===== src/rtl/mem_arbiter_if.sv =====
// Handshake bundle between the core's fetch/data ports, the arbiter and the shared memory.
// The master modport is the arbiter's view; slave is the environment (core plus memory).
interface mem_arbiter_if #(
    parameter int XLEN = 32
);
    logic            i_req;
    logic [XLEN-1:0] i_addr;
    logic            i_ack;
    logic [XLEN-1:0] i_rdata;
    logic            d_req;
    logic            d_we;
    logic [XLEN-1:0] d_addr;
    logic [XLEN-1:0] d_wdata;
    logic            d_ack;
    logic [XLEN-1:0] d_rdata;
    logic            err;
    logic            stall;
    logic            m_req;
    logic            m_we;
    logic [XLEN-1:0] m_addr;
    logic [XLEN-1:0] m_wdata;
    logic            m_ack;
    logic [XLEN-1:0] m_rdata;

    modport master (
        input  i_req, i_addr, d_req, d_we, d_addr, d_wdata, m_ack, m_rdata,
        output i_ack, i_rdata, d_ack, d_rdata, err, stall, m_req, m_we, m_addr, m_wdata
    );

    modport slave (
        output i_req, i_addr, d_req, d_we, d_addr, d_wdata, m_ack, m_rdata,
        input  i_ack, i_rdata, d_ack, d_rdata, err, stall, m_req, m_we, m_addr, m_wdata
    );
endinterface


===== src/rtl/mem_arbiter.sv =====
// Round-robin arbiter sharing one variable-latency memory between the fetch and data ports,
// with per-port ack, registered read data, pipeline stall and an abort on missing m_ack.
//
// state    | meaning
// S_IDLE   | no transaction in flight; grant on the next edge if a port requests
// S_BUSY_I | fetch owns the memory, waiting for m_ack or timeout
// S_BUSY_D | load/store owns the memory, waiting for m_ack or timeout
module mem_arbiter #(
    parameter int XLEN    = 32,
    parameter int TIMEOUT = 64
) (
    input  logic          clock,
    input  logic          reset,
    mem_arbiter_if.master bus
);
    localparam int            CW     = (TIMEOUT == 0) ? 1 : $clog2(TIMEOUT + 1);
    localparam int            TC_INT = (TIMEOUT == 0) ? 0 : TIMEOUT - 1;
    localparam logic [CW-1:0] TC     = CW'(TC_INT);

    typedef enum logic [1:0] {
        S_IDLE   = 2'd0,
        S_BUSY_I = 2'd1,
        S_BUSY_D = 2'd2
    } state_t;

    state_t          r_state;
    state_t          w_state_nxt;
    logic            r_last_d;
    logic [CW-1:0]   r_cnt;
    logic            r_m_req;
    logic            r_m_we;
    logic [XLEN-1:0] r_m_addr;
    logic [XLEN-1:0] r_m_wdata;
    logic            r_i_ack;
    logic            r_d_ack;
    logic            r_err;
    logic [XLEN-1:0] r_i_rdata;
    logic [XLEN-1:0] r_d_rdata;
    logic            w_grant_i;
    logic            w_grant_d;
    logic            w_done;
    logic            w_abort;
    logic            w_tc;

    assign w_tc = (TIMEOUT != 0) && (r_cnt == TC);

    always_comb begin
        w_state_nxt = r_state;
        w_grant_i   = 1'b0;
        w_grant_d   = 1'b0;
        w_done      = 1'b0;
        w_abort     = 1'b0;
        case (r_state)
            S_IDLE: begin
                // On a tie the port that did not win last time is served.
                if (bus.i_req && bus.d_req) begin
                    w_grant_i = r_last_d;
                    w_grant_d = ~r_last_d;
                end else begin
                    w_grant_i = bus.i_req;
                    w_grant_d = bus.d_req;
                end
                if (w_grant_i) begin
                    w_state_nxt = S_BUSY_I;
                end else if (w_grant_d) begin
                    w_state_nxt = S_BUSY_D;
                end
            end
            S_BUSY_I, S_BUSY_D: begin
                if (bus.m_ack) begin
                    w_done = 1'b1;
                end else if (w_tc) begin
                    w_abort = 1'b1;
                end
                if (w_done || w_abort) begin
                    w_state_nxt = S_IDLE;
                end
            end
            default: w_state_nxt = S_IDLE;
        endcase
    end

    always_ff @(posedge clock or negedge reset) begin
        if (!reset) begin
            r_state   <= S_IDLE;
            r_last_d  <= 1'b0;
            r_cnt     <= '0;
            r_m_req   <= 1'b0;
            r_m_we    <= 1'b0;
            r_m_addr  <= '0;
            r_m_wdata <= '0;
            r_i_ack   <= 1'b0;
            r_d_ack   <= 1'b0;
            r_err     <= 1'b0;
            r_i_rdata <= '0;
            r_d_rdata <= '0;
        end else begin
            r_state <= w_state_nxt;
            r_i_ack <= 1'b0;
            r_d_ack <= 1'b0;
            r_err   <= 1'b0;
            if (w_grant_i || w_grant_d) begin
                r_m_req   <= 1'b1;
                r_m_we    <= w_grant_d & bus.d_we;
                r_m_addr  <= w_grant_d ? bus.d_addr : bus.i_addr;
                r_m_wdata <= w_grant_d ? bus.d_wdata : '0;
                r_last_d  <= w_grant_d;
                r_cnt     <= '0;
            end else if (w_done || w_abort) begin
                r_m_req <= 1'b0;
                r_m_we  <= 1'b0;
                r_err   <= w_abort;
                if (r_state == S_BUSY_I) begin
                    r_i_ack   <= 1'b1;
                    r_i_rdata <= w_abort ? '0 : bus.m_rdata;
                end else begin
                    r_d_ack <= 1'b1;
                    // Stores leave the load data register untouched.
                    if (!r_m_we) begin
                        r_d_rdata <= w_abort ? '0 : bus.m_rdata;
                    end
                end
            end else if (r_state != S_IDLE && TIMEOUT != 0) begin
                r_cnt <= r_cnt + 1'b1;
            end
        end
    end

    assign bus.m_req   = r_m_req;
    assign bus.m_we    = r_m_we;
    assign bus.m_addr  = r_m_addr;
    assign bus.m_wdata = r_m_wdata;
    assign bus.i_ack   = r_i_ack;
    assign bus.d_ack   = r_d_ack;
    assign bus.err     = r_err;
    assign bus.i_rdata = r_i_rdata;
    assign bus.d_rdata = r_d_rdata;
    assign bus.stall   = (bus.i_req & ~r_i_ack) | (bus.d_req & ~r_d_ack);
endmodule


===== src/flat_wrapper.sv =====
// flat-port wrapper written by rule: the top's interface ports become plain ports
module mem_arbiter_flat 
#(
    parameter int XLEN    = 32,
    parameter int TIMEOUT = 64
)
  (clock, reset, bus_i_req, bus_i_addr, bus_d_req, bus_d_we, bus_d_addr, bus_d_wdata, bus_m_ack, bus_m_rdata, bus_i_ack, bus_i_rdata, bus_d_ack, bus_d_rdata, bus_err, bus_stall, bus_m_req, bus_m_we, bus_m_addr, bus_m_wdata);
  mem_arbiter_if #(.XLEN(XLEN)) bus_i ();
  input  logic clock;
  input  logic reset;
  input wire logic [$bits(bus_i.i_req)-1:0] bus_i_req;
  input wire logic [$bits(bus_i.i_addr)-1:0] bus_i_addr;
  input wire logic [$bits(bus_i.d_req)-1:0] bus_d_req;
  input wire logic [$bits(bus_i.d_we)-1:0] bus_d_we;
  input wire logic [$bits(bus_i.d_addr)-1:0] bus_d_addr;
  input wire logic [$bits(bus_i.d_wdata)-1:0] bus_d_wdata;
  input wire logic [$bits(bus_i.m_ack)-1:0] bus_m_ack;
  input wire logic [$bits(bus_i.m_rdata)-1:0] bus_m_rdata;
  output wire logic [$bits(bus_i.i_ack)-1:0] bus_i_ack;
  output wire logic [$bits(bus_i.i_rdata)-1:0] bus_i_rdata;
  output wire logic [$bits(bus_i.d_ack)-1:0] bus_d_ack;
  output wire logic [$bits(bus_i.d_rdata)-1:0] bus_d_rdata;
  output wire logic [$bits(bus_i.err)-1:0] bus_err;
  output wire logic [$bits(bus_i.stall)-1:0] bus_stall;
  output wire logic [$bits(bus_i.m_req)-1:0] bus_m_req;
  output wire logic [$bits(bus_i.m_we)-1:0] bus_m_we;
  output wire logic [$bits(bus_i.m_addr)-1:0] bus_m_addr;
  output wire logic [$bits(bus_i.m_wdata)-1:0] bus_m_wdata;
  assign bus_i.i_req = bus_i_req;
  assign bus_i.i_addr = bus_i_addr;
  assign bus_i.d_req = bus_d_req;
  assign bus_i.d_we = bus_d_we;
  assign bus_i.d_addr = bus_d_addr;
  assign bus_i.d_wdata = bus_d_wdata;
  assign bus_i.m_ack = bus_m_ack;
  assign bus_i.m_rdata = bus_m_rdata;
  assign bus_i_ack = bus_i.i_ack;
  assign bus_i_rdata = bus_i.i_rdata;
  assign bus_d_ack = bus_i.d_ack;
  assign bus_d_rdata = bus_i.d_rdata;
  assign bus_err = bus_i.err;
  assign bus_stall = bus_i.stall;
  assign bus_m_req = bus_i.m_req;
  assign bus_m_we = bus_i.m_we;
  assign bus_m_addr = bus_i.m_addr;
  assign bus_m_wdata = bus_i.m_wdata;
  mem_arbiter #(.XLEN(XLEN), .TIMEOUT(TIMEOUT)) u_core (.clock(clock), .reset(reset), .bus(bus_i));
endmodule

===== config.mk =====
export PLATFORM = asap7
export DESIGN_NAME = mem_arbiter_flat
export DESIGN_NICKNAME = d
export VERILOG_FILES = /design/src/rtl/mem_arbiter_if.sv /design/src/rtl/mem_arbiter.sv /design/src/flat_wrapper.sv
export SDC_FILE = /design/constraint.sdc
export NUM_CORES = 1
export LEC_CHECK = 0
export BUFFER_PORTS_ARGS = -buffer_cell BUFx4_ASAP7_75t_R
export CAP_MARGIN = 0
export CORE_ASPECT_RATIO = 0.7
export CORE_UTILIZATION = 52
export CORNER = TC
export DETAILED_ROUTE_END_ITERATION = 6
export PLACE_DENSITY = 0.79
export RECOVER_POWER = 50
export SLEW_MARGIN = 20
export SYNTH_ARGS = -nofsm -noshare
export SYNTH_HDL_FRONTEND = slang
export SYNTH_SLANG_ARGS = --single-unit
export TNS_END_PERCENT = 5

===== constraint.sdc =====
# times in ps, capacitances in fF
create_clock -name clock -period 340 [get_ports clock]
set_clock_uncertainty 10 [all_clocks]
set_input_delay 68 -clock clock [delete_from_list [all_inputs] [get_ports clock]]
set_output_delay 68 -clock clock [all_outputs]
set_load 1 [all_outputs]

======== Yosys cells after proc, flatten, opt, wreduce, memory -nomap -nowiden ========
Index checks and enable logic that the tools add are counted.
W data, S select, Z words.
operators by class
  $add $sub $neg .......................... 1
  equal/unequal tests ..................... 6
  mux-type cells .......................... 34
  bitwise gates (word level) .............. 10
  reduce and logical (&&, ||, !) cells .... 13
operator list
  cell                   count
  $mux W32               3
  $mux W1                24
  $mux W7                3
  $add A7 B1 Y7 const B  1
  $eq A7 B6 Y1 const B   1
  $mux W2                3
  $not A1 Y1             6
  $reduce_bool A2 Y1     3
  $ne A2 B1 Y1 const B   2
  $pmux W2 S2            1
  $reduce_and A2 Y1      2
  $reduce_and A4 Y1      1
  $and A1 B1 Y1          3
  $logic_or A1 B1 Y1     3
  $ne A3 B3 Y1 const B   1
  $reduce_and A3 Y1      1
  $eq A2 B1 Y1 const B   1
  $eq A2 B2 Y1 const B   1
  $logic_not A2 Y1       1
  $reduce_or A2 Y1       1
  $logic_and A1 B1 Y1    1
  $or A1 B1 Y1           1
storage, ports and cells
  flip-flop bits (word level) ............. 143
  output and inout bits ................... 134
  logic and storage cells ................. 76

======== Depth between registers and ports, before layout ========
Gate-level depths: netlist of run 1.
  depth in word-level cells ............... 8
  gate-level depth with buffers ........... 7
  depth with buffers taken out ............ 4

======== Worst setup path before layout of run 1 ========
Ideal clock, no wire load.
  kind .................................... reg2reg
  start point ............................. register u_core.r_cnt[0]
  end point ............................... register u_core.r_cnt[6]
  arrival time ............................ 269.9 ps
  setup slack ............................. 33.4 ps
  stages on the path, launching flop included .. 7
  buffers on the path ..................... 2
  path through ............................ DFFASRHQNx1 > OR5x1 > BUFx3 > OA31x2 > BUFx2 > OA221x2 > OAI22x1
on the way
  cells in the longest elaborated chain, start to end .. 8
  elaborated cells on any way between the ends .. 12
  those cells by class .................... 1 x add/sub; 2 x eq/ne; 7 x mux; 2 x reduce/logical
RTL lines
  item                                RTL line            text
  start: declaration                  mem_arbiter.sv:29   logic [CW-1:0] r_cnt;
  start signal: assignment            mem_arbiter.sv:124  r_cnt <= r_cnt + 1'b1;
  $eq A7 B6 Y1                        mem_arbiter.sv:45   assign w_tc = (TIMEOUT != 0) && (r_cnt == TC);
  $mux W1                             mem_arbiter.sv:72   end else if (w_tc) begin
  $mux W1                             mem_arbiter.sv:70   if (bus.m_ack) begin
  $mux W1 (2 in a row)                mem_arbiter.sv:53   case (r_state)
  $logic_or A1 B1 Y1                  mem_arbiter.sv:109  end else if (w_done || w_abort) begin
  $ne A2 B1 Y1 (no source line)       --
  $reduce_and A2 Y1 (no source line)  --
Parallel ways exist; a longest one is shown, timed or not. The select of a mux whose other input is x is not followed.
A chain may end at the register's enable or synchronous reset.

======== Worst setup path in the final report of run 1 ========
  start point ............................. register u_core.r_cnt[2]
  end point ............................... register u_core.r_i_rdata[2] (netlist: u_core.bus.i_rdata[2])
on the way
  cells in the longest elaborated chain, start to end .. 7
  elaborated cells on any way between the ends .. 8
  those cells by class .................... 1 x eq/ne; 5 x mux; 2 x reduce/logical
RTL lines
  item                                RTL line            text
  $eq A7 B6 Y1 (*)                    mem_arbiter.sv:45
  $mux W1 (*)                         mem_arbiter.sv:72
  $mux W1 (*)                         mem_arbiter.sv:70
  $mux W1 (*) (2 in a row)            mem_arbiter.sv:53
  $logic_or A1 B1 Y1                  mem_arbiter.sv:109
  $reduce_and A3 Y1 (no source line)  --
  end signal: assignment              mem_arbiter.sv:115  r_i_rdata <= w_abort ? '0 : bus.m_rdata;
  end: declaration                    mem_arbiter.sv:37   logic [XLEN-1:0] r_i_rdata;
Every way passes the cells marked *; elsewhere a longest branch is shown, timed or not. The select of a mux whose other input is x is not followed.

==> impl_metrics.toml, run 1 <==
[layout]
mostFrequentLayoutCells = "BUFx4 (267), INVx1 (145), DFFASRHQNx1 (143), TIEHIx1 (143), AND2x2 (68)"
n_fill_cell = 933
postLayoutCoreUtil_pct = 75.8
layout.cells.most_common = "BUFx4"
nNetsFinal = 1224
antenna_cells = 0
drive_above_1_share_pct = 45.9
syn_to_final_growth_pct = 42.1

[synth]
synth-warning-count = 1
postSynthRegisterBits = 143
synth_area_per_cell_um2 = 0.153
netlist.top_cell.by_area = "DFFASRHQNx1"
synth_seq_area_share_pct = 54.2
synthCells = 653
mappedNetlistArea_um2 = 99.9
synth.top_cells.by_area = "DFFASRHQNx1 (54%), AO32x1 (7.7%), OA31x2 (7.2%)"
synth_async_sr_flop_share_pct = 100
yosysTopAreaCellShare_pct = 54.2
synth_ff_type = "DFFASRHQNx1"
synth_cell_types = 29

[sta]
timing.final.crit_share_pct = 97.4
worst_slew_pin_slew_ps = 214
min_period_ps = 331
maxSlewViolCount = 0
max_freq_mhz = 3020
grt_setup_unrepaired = "false"
fin_setup_tns_ps = 0
hold_violations = 0
maxSlewHeadroom_pct = 33.2
setup-violations-final = 0

[worst_setup_path]
crit-reg2reg-capture = "u_core.bus.i_rdata[2]"
path_cells = "OR5x1, OA31x2, OR3x2, AO32x1"
crit_required_ps = 405
timing.critical_path.to_type = "register"
timing.critical_path.slowest_cell_delay_ps = 78
rr_startpoint = "u_core.r_cnt[2]"
worstRegToRegCells = 4
critPathKind = "reg -> reg"
cp-start-kind = "register"
critical_path.max_fanout = 33
timing.critical_path.buf_inv = 0
r2r_slack_ps = 9
cp_slowest_cell = "DFFASRHQNx1"
timing.critical_path.max_delay_family = "simple AND/OR/NAND/NOR gates"
worst-endpoint-arrival_ps = 396

[power]
vdd.ir_drop.worst_v = 0.0132
power.leakage_nw = 103
power_frac_seq_pct = 31.8
internal-power_mw = 1.84
comb_power_share_pct = 51.5
p_sw_share_pct = 33.5
clock_power_share_pct = 16.7
power-per-cell-area_mw_per_mm2 = 19400
power.net_switching_uw = 923

[global_route]
grtUsageTotal_pct = 11.8
grt_pass1_vias = 7223
grt_start_max_net_pins = 66
global_route.overflow_total = 0
grt_pass1_wl_um = 3770

[drt]
vias = 8079
detail_route.first_pass.iterations = 4
routed_wire_length_per_instance_um = 2.12
routed_wirelength_um = 2510
drt-initial-drc-count = 214
route.detailed.vias_per_inst = 6.81
drc_errors = 0
route.antenna.remaining_nets = 0

[die]
dieWidth_um = 18.6
rows = 42
area_enclosed_by_the_die_boundary_um2 = 253
coreArea_um2 = 187
start_util_pct = 53.3
dieHeight_um = 13.6
ios = 268

[clock_tree]
numCtsBuffers = 17
clk_pin_slew_worst_paths_ps = 16
cts_tree = "built"
htreeDepth = 4
ctsRootBufferMaster = "BUFx4"
clock_sinks = 143
clock_path_buffers = 2
worstSkewPairLatency_ps = 83

[status]
run_status = "finished clean"

[placed_design]
globalplace.congestion = 0.562
port_buffers = 267
hpwlAfterDp_um = 1820

[min_path]
holdCritStartpoint = "bus_m_rdata[7]"
worstHoldPathCells = 2
worst_case_hold_path_end_point = "u_core.bus.i_rdata[7]"
holdCritPathClass = "in -> reg"

[flow_run]
cap_violations = 0
-- timing repair --
item | in CTS | in global routing
hold endpoints to repair | 33 | 36
setup buffers | 0 | 0
endpoints found under the setup margin | 0 | 0
hold buffers | 1 | 35
gates resized for setup | 0 | 0
-- power groups by stage --
stage | Sequential, mW | Combinational [mW] | Clock [mW]
after global routing | 0.888 | 1.48 | 0.481
after detailed placement | 0.890 | 1.41 | 0
final | 0.878 | 1.42 | 0.461
after global placement | 0.886 | 1.40 | 0
after floorplan | 0.883 | 0.887 | 0
after CTS | 0.879 | 1.42 | 0.464
-- how the worst max path moves through the flow --
stage                          startpoint                endpoint  slack (ps)  cells past startpoint
final                     u_core.r_cnt[2]   u_core.bus.i_rdata[2]           9                      4
after global routing      u_core.r_cnt[2]   u_core.bus.i_rdata[9]           5                      4
after CTS                 u_core.r_cnt[2]   u_core.bus.i_rdata[4]          18                      4
after detailed placement  u_core.r_cnt[2]  u_core.bus.i_rdata[17]          22                      4
after global placement          bus_i_req   u_core.bus.m_addr[19]          24                      5
after floorplan           u_core.r_cnt[0]         u_core.r_cnt[6]          33                      6
-- through the flow --
stage / cells / area, µm² / worst slack, ps / hold WS [ps] / power, mW
6_report: 1187 / 142 / 8.93 / 5.66 / 2.76
2_1_floorplan: 795 / 106 / 33.4 / 36.8 / 1.77
3_3_place_gp: 1119 / 134 / 24.1 / 46.8 / 2.29
4_1_cts: 1152 / 140 / 17.8 / 1.18 / 2.76
5_1_grt: 1187 / 142 / 4.89 / 0.0785 / 2.85
3_5_place_dp: 1119 / 134 / 22.0 / 50.9 / 2.30
-- area by class of cell --
type / count / area (µm²) / share of cell area [%]
Sequential cell: 143 / 54.2 / 38.2
Tap cell: 84 / 2.45 / 1.72
Multi-Input combinational cell: 314 / 35.4 / 24.9
Clock inverter: 13 / 1.72 / 1.21
Timing Repair Buffer: 326 / 32.1 / 22.6
Tie cell: 143 / 6.25 / 4.40
Clock buffer: 19 / 3.62 / 2.55
Inverter: 145 / 6.34 / 4.47
-- kinds of logic after synthesis --
| family | after synthesis | share of synthesized area, % |
|---|---|---|
| compound gates | 160 | 21.2 |
| xor+xnor | 1 | 0.160 |
| buf+inv | 195 | 10.3 |
| flops | 143 | 54.2 |
| other cells | 1 | 0.0438 |
| simple gates | 153 | 14.0 |
-- synthesized netlist by cell type, types with 2 or more instances --
master and n:
NAND2x1 6, OR2x2 33, OAI21x1 2, OA211x2 4, OAI22x1 6, BUFx6f 4
AND2x2 68, AND4x1 32, AO21x1 39, BUFx3 4, NOR2x1 4, DFFASRHQNx1 143
BUFx2 42, INVx1 145, OA21x2 5, AO32x1 66, AND3x1 2, OR3x1 4
AOI21x1 2, OA31x2 33
-- flip-flops by register name (all words and copies together), names as in the netlist --
register            cells
u_core.bus.i_ack        1
u_core.r_cnt            7
u_core.bus.d_ack        1
u_core.bus.m_wdata     32
u_core.bus.m_we         1
u_core.bus.m_req        1
u_core.bus.err          1
u_core.r_state          2
u_core.bus.i_rdata     32
u_core.bus.m_addr      32
u_core.bus.d_rdata     32
u_core.r_last_d         1
-- metal layers --
metal | global-route usage, % | wire length, µm | part of all wire (%) | vias up
M3 | 19.8 | 1080 | 43 | 771
M2 | 27.5 | 835 | 33 | 4249
M4 | 8.12 | 485 | 19 | 139
M7 | 0 | 0 | 0 | -
M5 | 3.66 | 116 | 4.6 | 0
M1 | - | - | - | 2920
M6 | 0 | 0 | 0 | 0
No activity file was read; power rests on OpenSTA's default activity.
==> inputs of run 2 (changes only) <==
--- a/config.mk
+++ b/config.mk
@@ -5,13 +5,13 @@
 export SDC_FILE = /design/constraint.sdc
 export NUM_CORES = 1
 export LEC_CHECK = 0
-export BUFFER_PORTS_ARGS = -buffer_cell BUFx4_ASAP7_75t_R
 export CAP_MARGIN = 0
-export CORE_ASPECT_RATIO = 0.7
-export CORE_UTILIZATION = 52
+export CORE_ASPECT_RATIO = 1.5
+export CORE_UTILIZATION = 63
 export CORNER = TC
 export DETAILED_ROUTE_END_ITERATION = 6
-export PLACE_DENSITY = 0.79
+export DONT_BUFFER_PORTS = 1
+export PLACE_DENSITY = 0.78
 export RECOVER_POWER = 50
 export SLEW_MARGIN = 20
 export SYNTH_ARGS = -nofsm -noshare
--- a/constraint.sdc
+++ b/constraint.sdc
@@ -3,4 +3,4 @@
 set_clock_uncertainty 10 [all_clocks]
 set_input_delay 68 -clock clock [delete_from_list [all_inputs] [get_ports clock]]
 set_output_delay 68 -clock clock [all_outputs]
-set_load 1 [all_outputs]
+set_load 0.5 [all_outputs]
==> impl_metrics.toml, run 2 (synthesis gave the netlist of run 1 again) <==
[sta]
maxSlewViolCount = 144
grt_setup_unrepaired = "false"
fin_setup_tns_ps = 0
min_period_ps = 333
timing.final.crit_share_pct = 98.0
worst_slew_pin_slew_ps = 690
max_freq_mhz = 3000
setup-violations-final = 0
hold_violations = 0
maxSlewHeadroom_pct = -116

[drt]
drt-initial-drc-count = 319
routed_wirelength_um = 2550
route.m3.wl_um = 1270
route.antenna.remaining_nets = 0
m2_length_um = 624
drc_errors = 0
routed_wire_length_per_instance_um = 2.31
detail_route.first_pass.iterations = 4
topRoutingLayerUsed = "M5"
vias = 7810
length_of_routed_m4_wiring_um = 488
route.detailed.vias_per_inst = 7.09

[worst_setup_path]
cp-start-kind = "register"
worst-endpoint-arrival_ps = 399
crit_required_ps = 406
crit-reg2reg-capture = "u_core.bus.i_rdata[16]"
timing.critical_path.to_type = "register"
critical_path.max_fanout = 33
critPathKind = "reg -> reg"
rr_startpoint = "u_core.r_cnt[3]"
worstRegToRegCells = 5
r2r_slack_ps = 7

[clock_tree]
cts_tree = "built"
clock_path_buffers = 2
post-cts-setup-buffers = 0
clk_pin_slew_worst_paths_ps = 16
clock_sinks = 143
htreeDepth = 4
worstSkewPairLatency_ps = 83
numCtsBuffers = 17
ctsRootBufferMaster = "BUFx4"

[global_route]
grt_pass1_wl_um = 3830
grt_start_max_net_pins = 144
grt_pass1_vias = 7387
global_route.overflow_total = 0
grtUsageTotal_pct = 14.1

[power]
vdd.ir_drop.worst_v = 0.00877
power.leakage_nw = 79.4
power-per-cell-area_mw_per_mm2 = 20100

[layout]
layout.cells.most_common = "BUFx2"
multi_input_area_um2 = 35.6
syn_to_final_growth_pct = 26.7
sequential_cell_area_um2 = 54.2
n_fill_cell = 612
nNetsFinal = 1111
drive_above_1_share_pct = 39.6
antenna_cells = 0
final_cell_area_um2 = 127
mostFrequentLayoutCells = "BUFx2 (201), INVx1 (145), DFFASRHQNx1 (143), TIEHIx1 (143), AND2x2 (68)"

[placed_design]
dpl-instance-area_um2 = 107
hpwlAfterDp_um = 1560
globalplace.congestion = 0.581
port_buffers = 0

[die]
ios = 268
rows = 56
start_util_pct = 64.8
coreArea_um2 = 154
area_enclosed_by_the_die_boundary_um2 = 214
dieHeight_um = 17.4
dieWidth_um = 12.3

[min_path]
worstHoldPathCells = 2
worst_case_hold_path_end_point = "u_core.bus.i_rdata[1]"
holdCritPathClass = "in -> reg"
holdCritStartpoint = "bus_m_rdata[1]"

[flow_run]
cap_violations = 1

[status]
violations = "max-capacitance violations, max-slew violations"
run_status = "complete, but fails checks"
-- run 2: cell types whose count changed in the layout (fill, tap and decap cells not counted) --
cell and delta:
BUFx3 -3, BUFx2 +158, INVx3 -1, BUFx4 -266, INVx6 -1, INVx4 +2, OA21x2 +1, CKINVDCx5p33 -1
OAI21x1 +1, CKINVDCx6p67 +1, BUFx6f -4
-- run 2: cell type report --
class / instances / area share, %
Tie cell: 143 / 4.94
Multi-Input combinational cell: 316 / 28.1
Sequential cell: 143 / 42.8
Tap cell: 112 / 2.58
Timing Repair Buffer: 211 / 12.3
Clock inverter: 13 / 1.37
Inverter: 145 / 5.01
Clock buffer: 19 / 2.86
-- run 2: per-layer routing --
layer / global-route usage, % / up-vias
M7: 0 / -
M6: 0 / 0
M5: 5.01 / 0
M4: 7.99 / 177
M3: 29.3 / 949
M2: 26.9 / 3986
M1: - / 2698
-- run 2: per-stage QoR --
step	setup WS, ps	util, %	hold WS [ps]	instances	total power, mW
finish	6.79	82.0	4.88	1102	2.54
global route	1.37	82.0	0.598	1102	2.62
CTS	10.6	81.1	-2.78	1082	2.48
detailed placement	32.8	69.0	39.5	869	1.81
global placement	39.4	69.0	39.2	869	1.79
floorplan	33.4	-	36.8	795	1.73
-- run 2: timing repair --
action                                  4_1_cts  5_1_grt
hold buffers                                181       18
endpoints found under the setup margin        0       19
endpoints found under the hold margin       273       17
-- run 2: how the worst max path moves through the flow --
stage | from | endpoint | slack, ps | cells after the start
after floorplan | u_core.r_cnt[0] | u_core.r_cnt[6] | 33 | 6
after global placement | u_core.r_state[1] | u_core.bus.m_addr[4] | 39 | 4
after detailed placement | u_core.r_state[1] | u_core.bus.m_addr[10] | 33 | 4
after CTS | u_core.r_state[1] | u_core.bus.m_addr[10] | 11 | 5
after global routing | u_core.r_cnt[3] | u_core.bus.i_rdata[4] | 1 | 5
final | u_core.r_cnt[3] | u_core.bus.i_rdata[16] | 7 | 5
-- run 2: report_power, final --
part / switching, mW / leakage, nW / internal [mW]
combinational: 0.594 / 48.4 / 0.596
sequential: 0.0828 / 24.0 / 0.809
clock: 0.222 / 6.94 / 0.240
-- run 2: critical path: stages (launching register included) --
cell	delay, ps
DFFASRHQNx1	75
OR5x1	59
OA31x2	31
OR3x2	73
AO32x1	51
BUFx2	20
